==> config.mk <==
export PLATFORM = ihp-sg13g2
export DESIGN_NAME = sr_flag_arbiter
export DESIGN_NICKNAME = d
export VERILOG_FILES = /design/src/rtl/sr_flag_arbiter.sv
export SDC_FILE = /design/constraint.sdc
export NUM_CORES = 1
export LEC_CHECK = 0
export BUFFER_PORTS_ARGS = -buffer_cell sg13g2_buf_4
export CORE_ASPECT_RATIO = 0.8
export CORE_MARGIN = 30
export CORE_UTILIZATION = 56
export DETAILED_ROUTE_END_ITERATION = 16
export GPL_TIMING_DRIVEN = 0
export PLACE_DENSITY = 0.87
export SLEW_MARGIN = 10
export SYNTH_ARGS = -nofsm -noshare
export SYNTH_HDL_FRONTEND = slang
export SYNTH_SLANG_ARGS = --single-unit
==> constraint.sdc <==
create_clock -name clk -period 1.74 [get_ports clk]
set_input_delay 0.087 -clock clk [delete_from_list [all_inputs] [get_ports clk]]
set_output_delay 0.087 -clock clk [all_outputs]
set_load 0.01 [all_outputs]
==> src/rtl/sr_flag_arbiter.sv <==
// sr_flag_arbiter: round-robin access to a bank of SR latches.
// One request is accepted at a time. The FSM drives S or R for PULSE_CYC
// cycles, waits one settle cycle, then reads Q back and reports done/done_err.
//
// Handshake: a requester raises req_valid[i] with req_op[i]/req_idx[i] stable
// and holds all three until req_ready[i] pulses for one cycle; the request is
// accepted in that cycle and the requester may drop or replace it right after.
// Every accepted request produces exactly one done[i] pulse, qualified by
// done_err.
//
// All outputs are registered and follow the state of the previous cycle.
// With acceptance visible at cycle T, S/R is high on T+1..T+PULSE_CYC and
// done pulses at T+PULSE_CYC+2. An out-of-range index skips DRIVE/SETTLE and
// completes at T+1 with done_err=1.
module sr_flag_arbiter #(
  parameter int N_REQ     = 4,
  parameter int N_FLAGS   = 8,
  parameter int IDX_W     = 3,
  parameter int PULSE_CYC = 2
) (
  input  logic                   clk,
  input  logic                   rst_n,
  input  logic [N_REQ-1:0]       req_valid,
  input  logic [N_REQ-1:0]       req_op,
  input  logic [N_REQ*IDX_W-1:0] req_idx,
  output logic [N_REQ-1:0]       req_ready,
  output logic [N_REQ-1:0]       done,
  output logic                   done_err,
  output logic                   busy,
  output logic [N_FLAGS-1:0]     latch_s,
  output logic [N_FLAGS-1:0]     latch_r,
  input  logic [N_FLAGS-1:0]     latch_q
);

  localparam int PTR_W = (N_REQ > 1) ? $clog2(N_REQ) : 1;

  typedef enum logic [1:0] {IDLE, DRIVE, SETTLE, CHECK} state_t;

  state_t             state, state_nxt;
  logic [PTR_W-1:0]   ptr;
  logic [PTR_W-1:0]   g_sel, g_reg;
  logic               found;
  logic               in_op, in_bad;
  logic [IDX_W-1:0]   in_idx;
  logic               op_reg, bad_reg;
  logic [IDX_W-1:0]   idx_reg;
  logic [3:0]         cnt;
  logic               q_bit;
  logic [N_REQ-1:0]   ready_nxt, done_nxt;
  logic [N_FLAGS-1:0] s_nxt, r_nxt;
  logic               err_nxt;

  // Round-robin pick: lowest valid index at or above ptr, else lowest overall.
  always_comb begin
    found  = 1'b0;
    g_sel  = '0;
    in_op  = 1'b0;
    in_idx = '0;
    for (int j = N_REQ - 1; j >= 0; j--) begin
      if (req_valid[j]) begin
        found = 1'b1;
        g_sel = PTR_W'(j);
      end
    end
    for (int j = N_REQ - 1; j >= 0; j--) begin
      if (req_valid[j] && (PTR_W'(j) >= ptr)) g_sel = PTR_W'(j);
    end
    for (int j = 0; j < N_REQ; j++) begin
      if (g_sel == PTR_W'(j)) begin
        in_op  = req_op[j];
        in_idx = req_idx[j*IDX_W +: IDX_W];
      end
    end
    in_bad = (32'(in_idx) >= N_FLAGS);
  end

  // Next state and next values of the registered outputs.
  always_comb begin
    state_nxt = state;
    ready_nxt = '0;
    done_nxt  = '0;
    s_nxt     = '0;
    r_nxt     = '0;
    err_nxt   = 1'b0;
    q_bit     = 1'b0;
    case (state)
      IDLE: begin
        if (found) begin
          state_nxt = in_bad ? CHECK : DRIVE;
          for (int j = 0; j < N_REQ; j++) begin
            if (g_sel == PTR_W'(j)) ready_nxt[j] = 1'b1;
          end
        end
      end
      DRIVE: begin
        // Only one side of the addressed latch is driven, so S&R never overlap.
        for (int f = 0; f < N_FLAGS; f++) begin
          if (idx_reg == IDX_W'(f)) begin
            s_nxt[f] = op_reg;
            r_nxt[f] = ~op_reg;
          end
        end
        if (cnt == 4'(PULSE_CYC - 1)) state_nxt = SETTLE;
      end
      SETTLE: state_nxt = CHECK;
      CHECK: begin
        state_nxt = IDLE;
        for (int f = 0; f < N_FLAGS; f++) begin
          if (idx_reg == IDX_W'(f)) q_bit = latch_q[f];
        end
        for (int j = 0; j < N_REQ; j++) begin
          if (g_reg == PTR_W'(j)) done_nxt[j] = 1'b1;
        end
        err_nxt = bad_reg | (q_bit != op_reg);
      end
      default: state_nxt = IDLE;
    endcase
  end

  // State register.
  always_ff @(posedge clk or negedge rst_n) begin
    if (!rst_n) state <= IDLE;
    else        state <= state_nxt;
  end

  // Capture the granted request, advance the RR pointer, count pulse cycles.
  always_ff @(posedge clk or negedge rst_n) begin
    if (!rst_n) begin
      ptr     <= '0;
      g_reg   <= '0;
      op_reg  <= 1'b0;
      idx_reg <= '0;
      bad_reg <= 1'b0;
      cnt     <= '0;
    end else begin
      if (state == IDLE && found) begin
        g_reg   <= g_sel;
        op_reg  <= in_op;
        idx_reg <= in_idx;
        bad_reg <= in_bad;
        ptr     <= (g_sel == PTR_W'(N_REQ - 1)) ? '0 : g_sel + 1'b1;
      end
      if (state == DRIVE) cnt <= cnt + 4'd1;
      else                cnt <= '0;
    end
  end

  // Registered outputs; async reset drops S/R immediately, even mid-pulse.
  always_ff @(posedge clk or negedge rst_n) begin
    if (!rst_n) begin
      req_ready <= '0;
      done      <= '0;
      done_err  <= 1'b0;
      latch_s   <= '0;
      latch_r   <= '0;
    end else begin
      req_ready <= ready_nxt;
      done      <= done_nxt;
      done_err  <= err_nxt;
      latch_s   <= s_nxt;
      latch_r   <= r_nxt;
    end
  end

  assign busy = (state != IDLE);

endmodule

==> results.py, run 1 <==
metrics = {
    "die": {
        "rows": 17,
        "die_h_um": 127,
        "die_w_um": 144,
        "taps": 0,
        "floorplan.initialDensity_pct": 59.0,
        "design.die.area_sq_um": 18400,
        "coreArea_sq_um": 5400,
        "io_pins": 56,
    },
    "setup_path": {
        "r2r_setup_slack_ps": 500,
        "critical-path-max-stage-delay_ps": 230,
        "worstPathArrival_ps": 1340,
        "crit_top_cell": "a21oi_2",
        "cpLargestDelayFamily": "compound AO/OA/AOI/OAI gates",
        "crit_required_ps": 1840,
        "rr_worst_depth": 7,
        "critPathBufInv": 2,
        "crit_chain": "buf_16 > buf_1 > a21oi_2 > o21ai_1 > a21oi_2 > a221oi_1 > a22oi_1",
        "critical_path_class": "reg2reg",
        "critPathMaxFanout": 8,
        "crit_cells": 7,
        "timing.rr.end": "idx_reg[0]",
        "endpoint_kind": "flop",
        "r2r-start": "ptr[1]",
        "cp-start-kind": "flop",
        "cp_slowest_cell": "dfrbpq_1",
    },
    "flow_run": {
        "drv_cap": 0,
    },
    "clocking": {
        "cts_resized": 0,
        "clk_latency_ps": 230,
        "cts_root_buf": "buf_4",
        "ctsHoldBuffers": 0,
        "cts_tree": "built",
        "clk_path_buf_depth": 2,
        "clk_pin_slew_worst_paths_ps": 50,
        "post-cts-setup-buffers": 0,
        "cts_buffers": 9,
        "h-tree-depth": 3,
        "cts.sinks": 39,
    },
    "routing": {
        "drtPass1Iterations": 4,
        "ant_nets": 0,
        "wl_per_cell_um": 30.5,
        "vias": 1539,
        "avgViaCountPerCell": 6.44,
        "drt-total-wl_um": 7300,
        "drc": 0,
        "drtIter0Drc": 94,
    },
    "synth": {
        "synth_top_cell_by_area": "dfrbpq_1",
        "synth_cell_types": 30,
        "synth_top_area_share_pct": 60.0,
        "seq_area_frac_synth_pct": 60.0,
        "synth_area_leaders": "dfrbpq_1 (60%), a22oi_1 (3.7%), nor2_1 (3.4%)",
        "syn_avg_cell_area_sq_um": 19.4,
        "synth_nets": 194,
        "synth-seq-cells": 39,
        "yosys_warnings": 1,
        "syn_inst": 164,
        "netlist_area_sq_um": 3190,
    },
    "min_path": {
        "min_path_cells": 3,
        "hold_end": "idx_reg[2]",
        "hold_class": "in2reg",
        "worst_hold_startpoint": "req_idx[2]",
    },
    "grt": {
        "track_usage_pct": 5.44,
        "grt_max_degree": 9,
        "grt_antenna_before_repair": 0,
        "grt_pass1_vias": 1517,
        "grtUsagemetal3_pct": 8.04,
        "grt.metal4_usage_pct": 0,
        "overflow": 0,
        "grt_first_pass_wirelength_um": 10900,
        "gr-usage-metal2_pct": 14.6,
        "grt.busiest_layer": "Metal2",
    },
    "timing": {
        "worstMarginPinSlew_ps": 314,
        "setup_viol": 0,
        "rsz0062_at_grt": "false",
        "timing.hold.ws_ps": 72.5,
        "finClkSkew_ps": 8.83,
        "final_max_slew_viol_count": 0,
        "min_period_ps": 1240,
        "fmax_mhz": 807,
        "fin_crit_sh_pct": 71.2,
        "drv_fanout": 0,
        "relSlewSlack_pct": 87.5,
        "tns_ps": 0,
        "finalHoldViolCount": 0,
    },
    "place": {
        "dp_hpwl_um": 5980,
        "gp_congestion": 0.554,
        "numPortBuffers": 55,
    },
    "outcome": {
        "status": "complete, no violations",
    },
    "final_layout": {
        "fillers": 213,
        "reg_top3": "latch_r x8, latch_s x8",
        "nets": 270,
        "layout-drive-gt1-share_pct": 31.4,
        "multi_input_area_sq_um": 1110,
        "layout.area.seq_sq_um": 1910,
        "antenna_cells": 0,
        "syn2layout_area_growth_pct": 31.6,
    },
    "power_and_ir_drop": {
        "peakVddDrop_mv": 6.78,
        "p_leak_nw": 111,
        "powerDensity_nw_per_um2": 707,
    },
}
-- metrics by stage --
stage               utilization [%]  worst slack, ps  power, mW  cells  instance area [sq um]
CTS                            77.7              513       2.98    239                   4190
global placement               73.8              718       2.53    219                   3980
floorplan                         -              822       2.22    164                   3190
finish                         77.7              500       2.96    239                   4190
global route                   77.7              437       3.10    239                   4190
detailed placement             75.2              536       2.59    229                   4060
-- Yosys cell counts, drive strengths merged --
cell,instances
a21o,4
a21oi,9
a221oi,6
a22oi,11
and2,6
and3,2
buf,5
dfrbpq,39
inv,12
mux2,3
nand2,6
nand2b,6
nand3,5
nand3b,1
nor2,16
nor2b,9
nor3,8
nor4,1
o21ai,9
or2,1
or3,1
or4,1
xnor2,1
xor2,2
-- worst max path at each step --
stage / from / to / slack (ps)
floorplan: ptr[1] / idx_reg[0] / 820
global placement: ptr[1] / idx_reg[0] / 720
detailed placement: ptr[1] / idx_reg[0] / 540
CTS: ptr[1] / idx_reg[0] / 510
global route: ptr[1] / idx_reg[0] / 440
finish: ptr[1] / idx_reg[0] / 500
-- worst min-delay path, delay by kind of cell --
family | cells | cell delay (ps)
AOI/OAI and AO/OA | 2 | 120
buffers and inverters | 1 | 60
-- per-layer routing --
layer / wire, um / up-vias
Metal2: 3970 / 731
Metal3: 3060 / 51
Metal4: 232 / 4
Metal1: - / 753
Metal5: 28 / -
-- cell usage in the layout (no fill, tap or decap) --
cell type,count
a221oi_1,6
a21oi_2,2
a21o_1,4
buf_1,10
xor2_1,2
nor2_2,1
buf_16,1
nand2_1,6
nand3b_1,1
or3_1,1
or2_1,1
nor2_1,15
o21ai_1,9
nand2b_1,4
xnor2_1,1
and3_1,2
nor3_1,8
nand3_1,5
nor4_2,1
buf_8,1
inv_1,13
a21oi_1,7
nor2b_1,9
dfrbpq_1,39
a22oi_1,11
buf_4,65
and2_1,6
mux2_1,3
or4_1,1
nand2b_2,2
buf_2,2
-- kinds of logic after synthesis --
| group | Yosys count | synth area share (%) |
|---|---|---|
| and+or+nand+nor | 63 | 18.2 |
| muxes | 3 | 1.71 |
| DFF | 39 | 60.0 |
| AOI/OAI and AO/OA | 39 | 13.5 |
| buffers and inverters | 17 | 5.24 |
| xor gates and xnor gates | 3 | 1.37 |
-- power breakdown --
group          internal (mW)  total [mW]  switching (mW)
logic                  0.459       0.914           0.455
registers               1.55        1.67           0.121
clock network          0.191       0.383           0.192
-- final cells by class --
cell class / instances / area share, %
Buffer: 5 / 2.42
Clock buffer: 9 / 3.12
Clock inverter: 1 / 0.130
Inverter: 12 / 1.56
Multi-Input combinational cell: 108 / 26.4
Sequential cell: 39 / 45.6
Timing Repair Buffer: 65 / 20.8
(Power assumes the default switching activity.)
==> inputs of run 2 (changes only) <==
--- a/config.mk
+++ b/config.mk
@@ -8,10 +8,10 @@
 export BUFFER_PORTS_ARGS = -buffer_cell sg13g2_buf_4
 export CORE_ASPECT_RATIO = 0.8
 export CORE_MARGIN = 30
-export CORE_UTILIZATION = 56
+export CORE_UTILIZATION = 47
 export DETAILED_ROUTE_END_ITERATION = 16
 export GPL_TIMING_DRIVEN = 0
-export PLACE_DENSITY = 0.87
+export PLACE_DENSITY = 0.78
 export SLEW_MARGIN = 10
 export SYNTH_ARGS = -nofsm -noshare
 export SYNTH_HDL_FRONTEND = slang
==> constraint.sdc (replaced) <==
create_clock -name clk -period 1.1 [get_ports clk]
set_input_delay 0.055 -clock clk [delete_from_list [all_inputs] [get_ports clk]]
set_output_delay 0.055 -clock clk [all_outputs]
set_load 0.01 [all_outputs]
==> results.py, run 2 (same netlist as run 1, synthesis figures left out) <==
metrics = {
    "place": {
        "dp_hpwl_um": 5630,
        "numPortBuffers": 55,
        "gp_congestion": 0.551,
        "preCtsSetupSlack_ps": -116,
    },
    "clocking": {
        "clk_pin_slew_worst_paths_ps": 40,
        "cts.sinks": 39,
        "clk_latency_ps": 230,
        "h-tree-depth": 3,
        "cts_buffers": 9,
        "cts_tree": "built",
        "clk_path_buf_depth": 2,
        "cts_root_buf": "buf_4",
    },
    "die": {
        "coreArea_sq_um": 6580,
        "io_pins": 56,
        "rows": 19,
        "die_w_um": 152,
        "floorplan.initialDensity_pct": 48.4,
        "design.die.area_sq_um": 20300,
        "die_h_um": 134,
        "taps": 0,
    },
    "min_path": {
        "hold_class": "in2reg",
    },
    "timing": {
        "fin_crit_sh_pct": 96.4,
        "finClkSkew_ps": 5.80,
        "relSlewSlack_pct": 89.8,
        "rsz0062_at_grt": "true",
        "fmax_mhz": 943,
        "setup_slack_ps": 39.5,
        "final_max_slew_viol_count": 0,
        "setup_viol": 0,
        "worstMarginPinSlew_ps": 255,
        "drv_fanout": 0,
        "timing.hold.ws_ps": 52.3,
        "tns_ps": 0,
        "min_period_ps": 1060,
        "finalHoldViolCount": 0,
    },
    "routing": {
        "drtPass1Iterations": 4,
        "drc": 0,
        "vias": 1487,
        "ant_nets": 0,
        "drt-total-wl_um": 7050,
        "avgViaCountPerCell": 6.12,
        "drtIter0Drc": 52,
        "wl_per_cell_um": 29.0,
    },
    "setup_path": {
        "cp-start-kind": "flop",
        "critical_path_class": "reg2reg",
        "endpoint_kind": "flop",
        "crit_required_ps": 1190,
        "worstPathArrival_ps": 1150,
        "critPathMaxFanout": 8,
    },
    "power_and_ir_drop": {
        "peakVddDrop_mv": 6.15,
        "p_leak_nw": 180,
        "powerDensity_nw_per_um2": 1110,
        "finalPower_mw": 4.76,
    },
    "final_layout": {
        "layout_commonest_cell": "buf_4",
        "reg_top3": "latch_r x8, latch_s x8",
        "antenna_cells": 0,
        "nets": 274,
        "layout_common_cells": "buf_4 (65), dfrbpq_1 (38), nor2_1 (15)",
        "layout-drive-gt1-share_pct": 34.6,
        "syn2layout_area_growth_pct": 34.2,
    },
    "grt": {
        "overflow": 0,
        "track_usage_pct": 4.60,
        "grt_pass1_vias": 1448,
        "grt_max_degree": 9,
        "grt_antenna_before_repair": 0,
        "grt_first_pass_wirelength_um": 10200,
    },
    "outcome": {
        "status": "complete, no violations",
    },
    "flow_run": {
        "drv_cap": 0,
    },
}
run 2: cell count changes in the layout (fill, tap and decap cells not counted):
cell / before / now
a21oi_1: 7 / 5
a21oi_2: 2 / 4
buf_1: 10 / 11
buf_2: 2 / 3
buf_8: 1 / 2
dfrbpq_1: 39 / 38
dfrbpq_2: 0 / 1
dlygate4sd3_1: 0 / 1
nand2_1: 6 / 4
nand2_2: 0 / 2
nor2b_1: 9 / 7
nor2b_2: 0 / 2
run 2: per-stage QoR:
stage	cell area [sq um]	instances	utilization, %
floorplan	3190	164	-
global placement	3980	219	60.5
detailed placement	4060	229	61.6
CTS	4230	241	64.2
global route	4280	243	64.9
finish	4280	243	64.9
run 2: cell type report:
class	count	area [sq um]
multi-input cells	108	1130
clock inverters	1	5.44
inverters	12	65.3
repair buffers	70	973
flip-flops and latches	39	1910
fillers	318	2310
clock buffers	9	131
plain buffers	4	56.2
run 2: final timing paths:
kind | cells after the start | slack, ps | end | from
worst max-delay path | 7 | 40 | done_err | idx_reg[2]
max in group asynchronous | 5 | 100 | latch_r[3] | rst_n
min in group asynchronous | 2 | 380 | req_ready[0] | rst_n
worst max register to register | 7 | 40 | done_err | idx_reg[2]
worst min register to register | 1 | 310 | done[2] | g_reg[0]
worst min-delay path | 3 | 50 | idx_reg[0] | req_idx[0]
run 2: timing repair:
action,4_1_cts,5_1_grt
pin swaps,3,8
setup endpoints to repair,6,8
setup buffers,2,2
endpoints found under the hold margin,0,1
gates cloned,0,0
hold buffers,0,1
gates resized for setup,6,9
run 2: power breakdown:
part	switching, mW	internal, mW
Sequential	0.181	2.45
Combinational	0.736	0.789
Clock	0.298	0.302
Total	1.22	3.54
run 2: worst max-delay path: stages, from the launching register on:
cell and delay (ps):
dfrbpq_1 190, buf_8 80, buf_16 70, mux2_1 150
a22oi_1 90, o21ai_1 100, or3_1 170, a21oi_2 80
run 2: layer usage:
metal | GRT usage, % | wire [um] | part of all wire, % | vias to the layer above
Metal3 | 7.37 | 3070 | 43 | 33
Metal5 | 0 | 3 | 0.043 | -
Metal4 | 0 | 116 | 1.6 | 2
Metal1 | - | - | - | 762
Metal2 | 11.6 | 3870 | 55 | 690
==> inputs of run 3 (changes only) <==
--- a/config.mk
+++ b/config.mk
@@ -5,14 +5,15 @@
 export SDC_FILE = /design/constraint.sdc
 export NUM_CORES = 1
 export LEC_CHECK = 0
+export ABC_AREA = 1
 export BUFFER_PORTS_ARGS = -buffer_cell sg13g2_buf_4
 export CORE_ASPECT_RATIO = 0.8
 export CORE_MARGIN = 30
 export CORE_UTILIZATION = 47
 export DETAILED_ROUTE_END_ITERATION = 16
 export GPL_TIMING_DRIVEN = 0
-export PLACE_DENSITY = 0.78
-export SLEW_MARGIN = 10
+export PLACE_DENSITY = 0.77
+export SLEW_MARGIN = 0
 export SYNTH_ARGS = -nofsm -noshare
 export SYNTH_HDL_FRONTEND = slang
 export SYNTH_SLANG_ARGS = --single-unit
==> results.py, run 3 <==
metrics = {
    "final_layout": {
        "reg_top3": "latch_r x8, latch_s x8",
        "syn2layout_area_growth_pct": 36.5,
        "fillers": 342,
        "layout_commonest_cell": "buf_4",
        "antenna_cells": 0,
        "layout_common_cells": "buf_4 (64), dfrbpq_1 (37), nor2_1 (31)",
        "fin_cells": 286,
        "nets": 317,
        "layout-drive-gt1-share_pct": 33.9,
    },
    "timing": {
        "finClkSkew_ps": 5.50,
        "rsz0062_at_grt": "true",
        "fmax_mhz": 945,
        "finalHoldViolCount": 0,
        "min_period_ps": 1060,
        "timing.hold.ws_ps": 111,
        "final_max_slew_viol_count": 0,
        "drv_fanout": 0,
        "relSlewSlack_pct": 89.5,
        "setup_viol": 0,
        "worstMarginPinSlew_ps": 264,
        "fin_crit_sh_pct": 96.2,
    },
    "power_and_ir_drop": {
        "finalPower_mw": 4.85,
        "p_leak_nw": 165,
        "powerDensity_nw_per_um2": 1090,
        "peakVddDrop_mv": 10.4,
    },
    "place": {
        "gp_congestion": 0.560,
        "numPortBuffers": 55,
        "dp_cells": 263,
        "dp_hpwl_um": 5570,
    },
    "setup_path": {
        "r2r-start": "ptr[1]",
        "critical_path_class": "reg2reg",
        "critical-path-max-stage-delay_ps": 210,
        "crit_required_ps": 1210,
        "cpLargestDelayFamily": "simple AND/OR/NAND/NOR gates",
        "crit_top_cell": "nand3_1",
        "cp_slowest_cell": "dfrbpq_2",
        "cp-start-kind": "flop",
        "critPathMaxFanout": 8,
        "worstPathArrival_ps": 1160,
        "crit_chain": "inv_4 > nand3_1 > nand2_2 > nor2_2 > buf_8 > buf_16 > nand3_1 > nand3_1 > nor2_2 > nor2b_2",
        "endpoint_kind": "flop",
        "crit_path_start": "ptr[1]",
        "critPathBufInv": 3,
    },
    "synth": {
        "yosys_warnings": 1,
        "netlist_area_sq_um": 3260,
        "synthFlopType": "dfrbpq_1",
        "synth_top_area_share_pct": 58.6,
        "yosys.cell_count.top_type": "dfrbpq_1",
        "syn_avg_cell_area_sq_um": 16.5,
        "synth_nets": 227,
        "synth_area_leaders": "dfrbpq_1 (59%), nand3_1 (7.8%), nor2_1 (6.9%)",
        "seq_area_frac_synth_pct": 58.6,
        "synth_commonest_cells": "dfrbpq_1 (39), nor2_1 (31), nand3_1 (28)",
        "synth_cell_types": 22,
        "synth-seq-cells": 39,
        "synth_top_cell_by_area": "dfrbpq_1",
        "syn_inst": 197,
    },
    "die": {
        "coreArea_sq_um": 6650,
        "design.die.area_sq_um": 20600,
        "die_h_um": 134,
        "taps": 0,
        "die_w_um": 153,
        "rows": 19,
        "io_pins": 56,
        "floorplan.initialDensity_pct": 49.0,
    },
    "routing": {
        "wl_metal2_um": 3630,
        "wl_metal4_um": 220,
        "drt-total-wl_um": 7130,
        "vias": 1566,
        "wl_metal3_um": 3260,
        "avgViaCountPerCell": 5.48,
        "wl_per_cell_um": 24.9,
        "drtIter0Drc": 83,
        "drtPass1Iterations": 6,
        "ant_nets": 0,
        "drc": 0,
    },
    "clocking": {
        "cts_root_buf": "buf_4",
        "cts_tree": "built",
        "clk_pin_slew_worst_paths_ps": 40,
        "clk_latency_ps": 220,
        "cts_buffers": 9,
        "clk_path_buf_depth": 2,
        "h-tree-depth": 3,
        "cts.sinks": 39,
    },
    "outcome": {
        "status": "complete, no violations",
    },
    "grt": {
        "grt_antenna_before_repair": 0,
        "track_usage_pct": 4.56,
        "grt_first_pass_wirelength_um": 10100,
        "grt_pass1_vias": 1562,
        "overflow": 0,
        "grt_max_degree": 9,
    },
    "min_path": {
        "worst_hold_startpoint": "req_op[1]",
        "hold_class": "in2reg",
    },
    "flow_run": {
        "drv_cap": 0,
    },
}
run 3: power by group:
group,total [mW],switching [mW],internal (mW)
combinational,1.64,0.854,0.783
clock,0.590,0.288,0.302
sequential,2.62,0.179,2.44
total,4.85,1.32,3.52
run 3: routing by layer:
layer | global-route usage [%] | up-vias | share of wire, %
Metal1 | - | 847 | -
Metal2 | 10.4 | 680 | 51
Metal3 | 7.98 | 37 | 46
Metal4 | 0.0893 | 2 | 3.1
Metal5 | 0 | - | 0.25
run 3: path summary, 6_finish.rpt:
kind	to	cells past startpoint	slack [ps]
max	idx_reg[2]	10	40
min	op_reg	5	110
max reg2reg	idx_reg[2]	10	40
min reg2reg	cnt[3]	1	290
max in group asynchronous	req_ready[2]	4	340
min in group asynchronous	op_reg	2	210
run 3: through the flow:
| stage | instance area [sq um] | setup TNS [ps] | utilization, % | setup WS (ps) |
|---|---|---|---|---|
| finish | 4450 | 0 | 66.9 | 41.7 |
| global route | 4450 | -59.5 | 66.9 | -40.6 |
| CTS | 4290 | 0 | 64.4 | 7.95 |
| detailed placement | 4140 | -186 | 62.2 | -55.7 |
| global placement | 4060 | 0 | 61.0 | 38.6 |
| floorplan | 3260 | 0 | - | 176 |
run 3: what timing repair did:
action / 4_1_cts / 5_1_grt
gates cloned: 0 / 0
hold buffers: 0 / 0
setup endpoints to repair: 4 / 6
gates resized for setup: 4 / 10
hold endpoints to repair: 0 / 0
pin swaps: 1 / 12
setup buffers: 1 / 12
run 3: cell type report:
type | instances | area [sq um] | share of cell area, %
sequential | 39 | 1910 | 43.0
multi-input combinational | 130 | 1150 | 25.9
timing repair buffer | 79 | 1030 | 23.2
inverter | 25 | 160 | 3.59
clock buffer | 9 | 131 | 2.94
buffer | 3 | 56.2 | 1.26
clock inverter | 1 | 5.44 | 0.122
run 3: cells by family after synthesis:
logic type | count (synthesis) | share of synthesized area [%]
AO/OA/AOI/OAI | 13 | 3.73
buffers and inverters | 28 | 6.63
flip-flops | 39 | 58.6
AND/OR/NAND/NOR | 117 | 31.0
run 3: worst register-to-register path: stages, from the launching register on:
cell      delay [ps]
dfrbpq_2         210
inv_4             30
nand3_1          150
nand2_2           60
nor2_2            70
buf_8             90
buf_16            70
nand3_1           30
nand3_1          120
nor2_2            70
nor2b_2           30
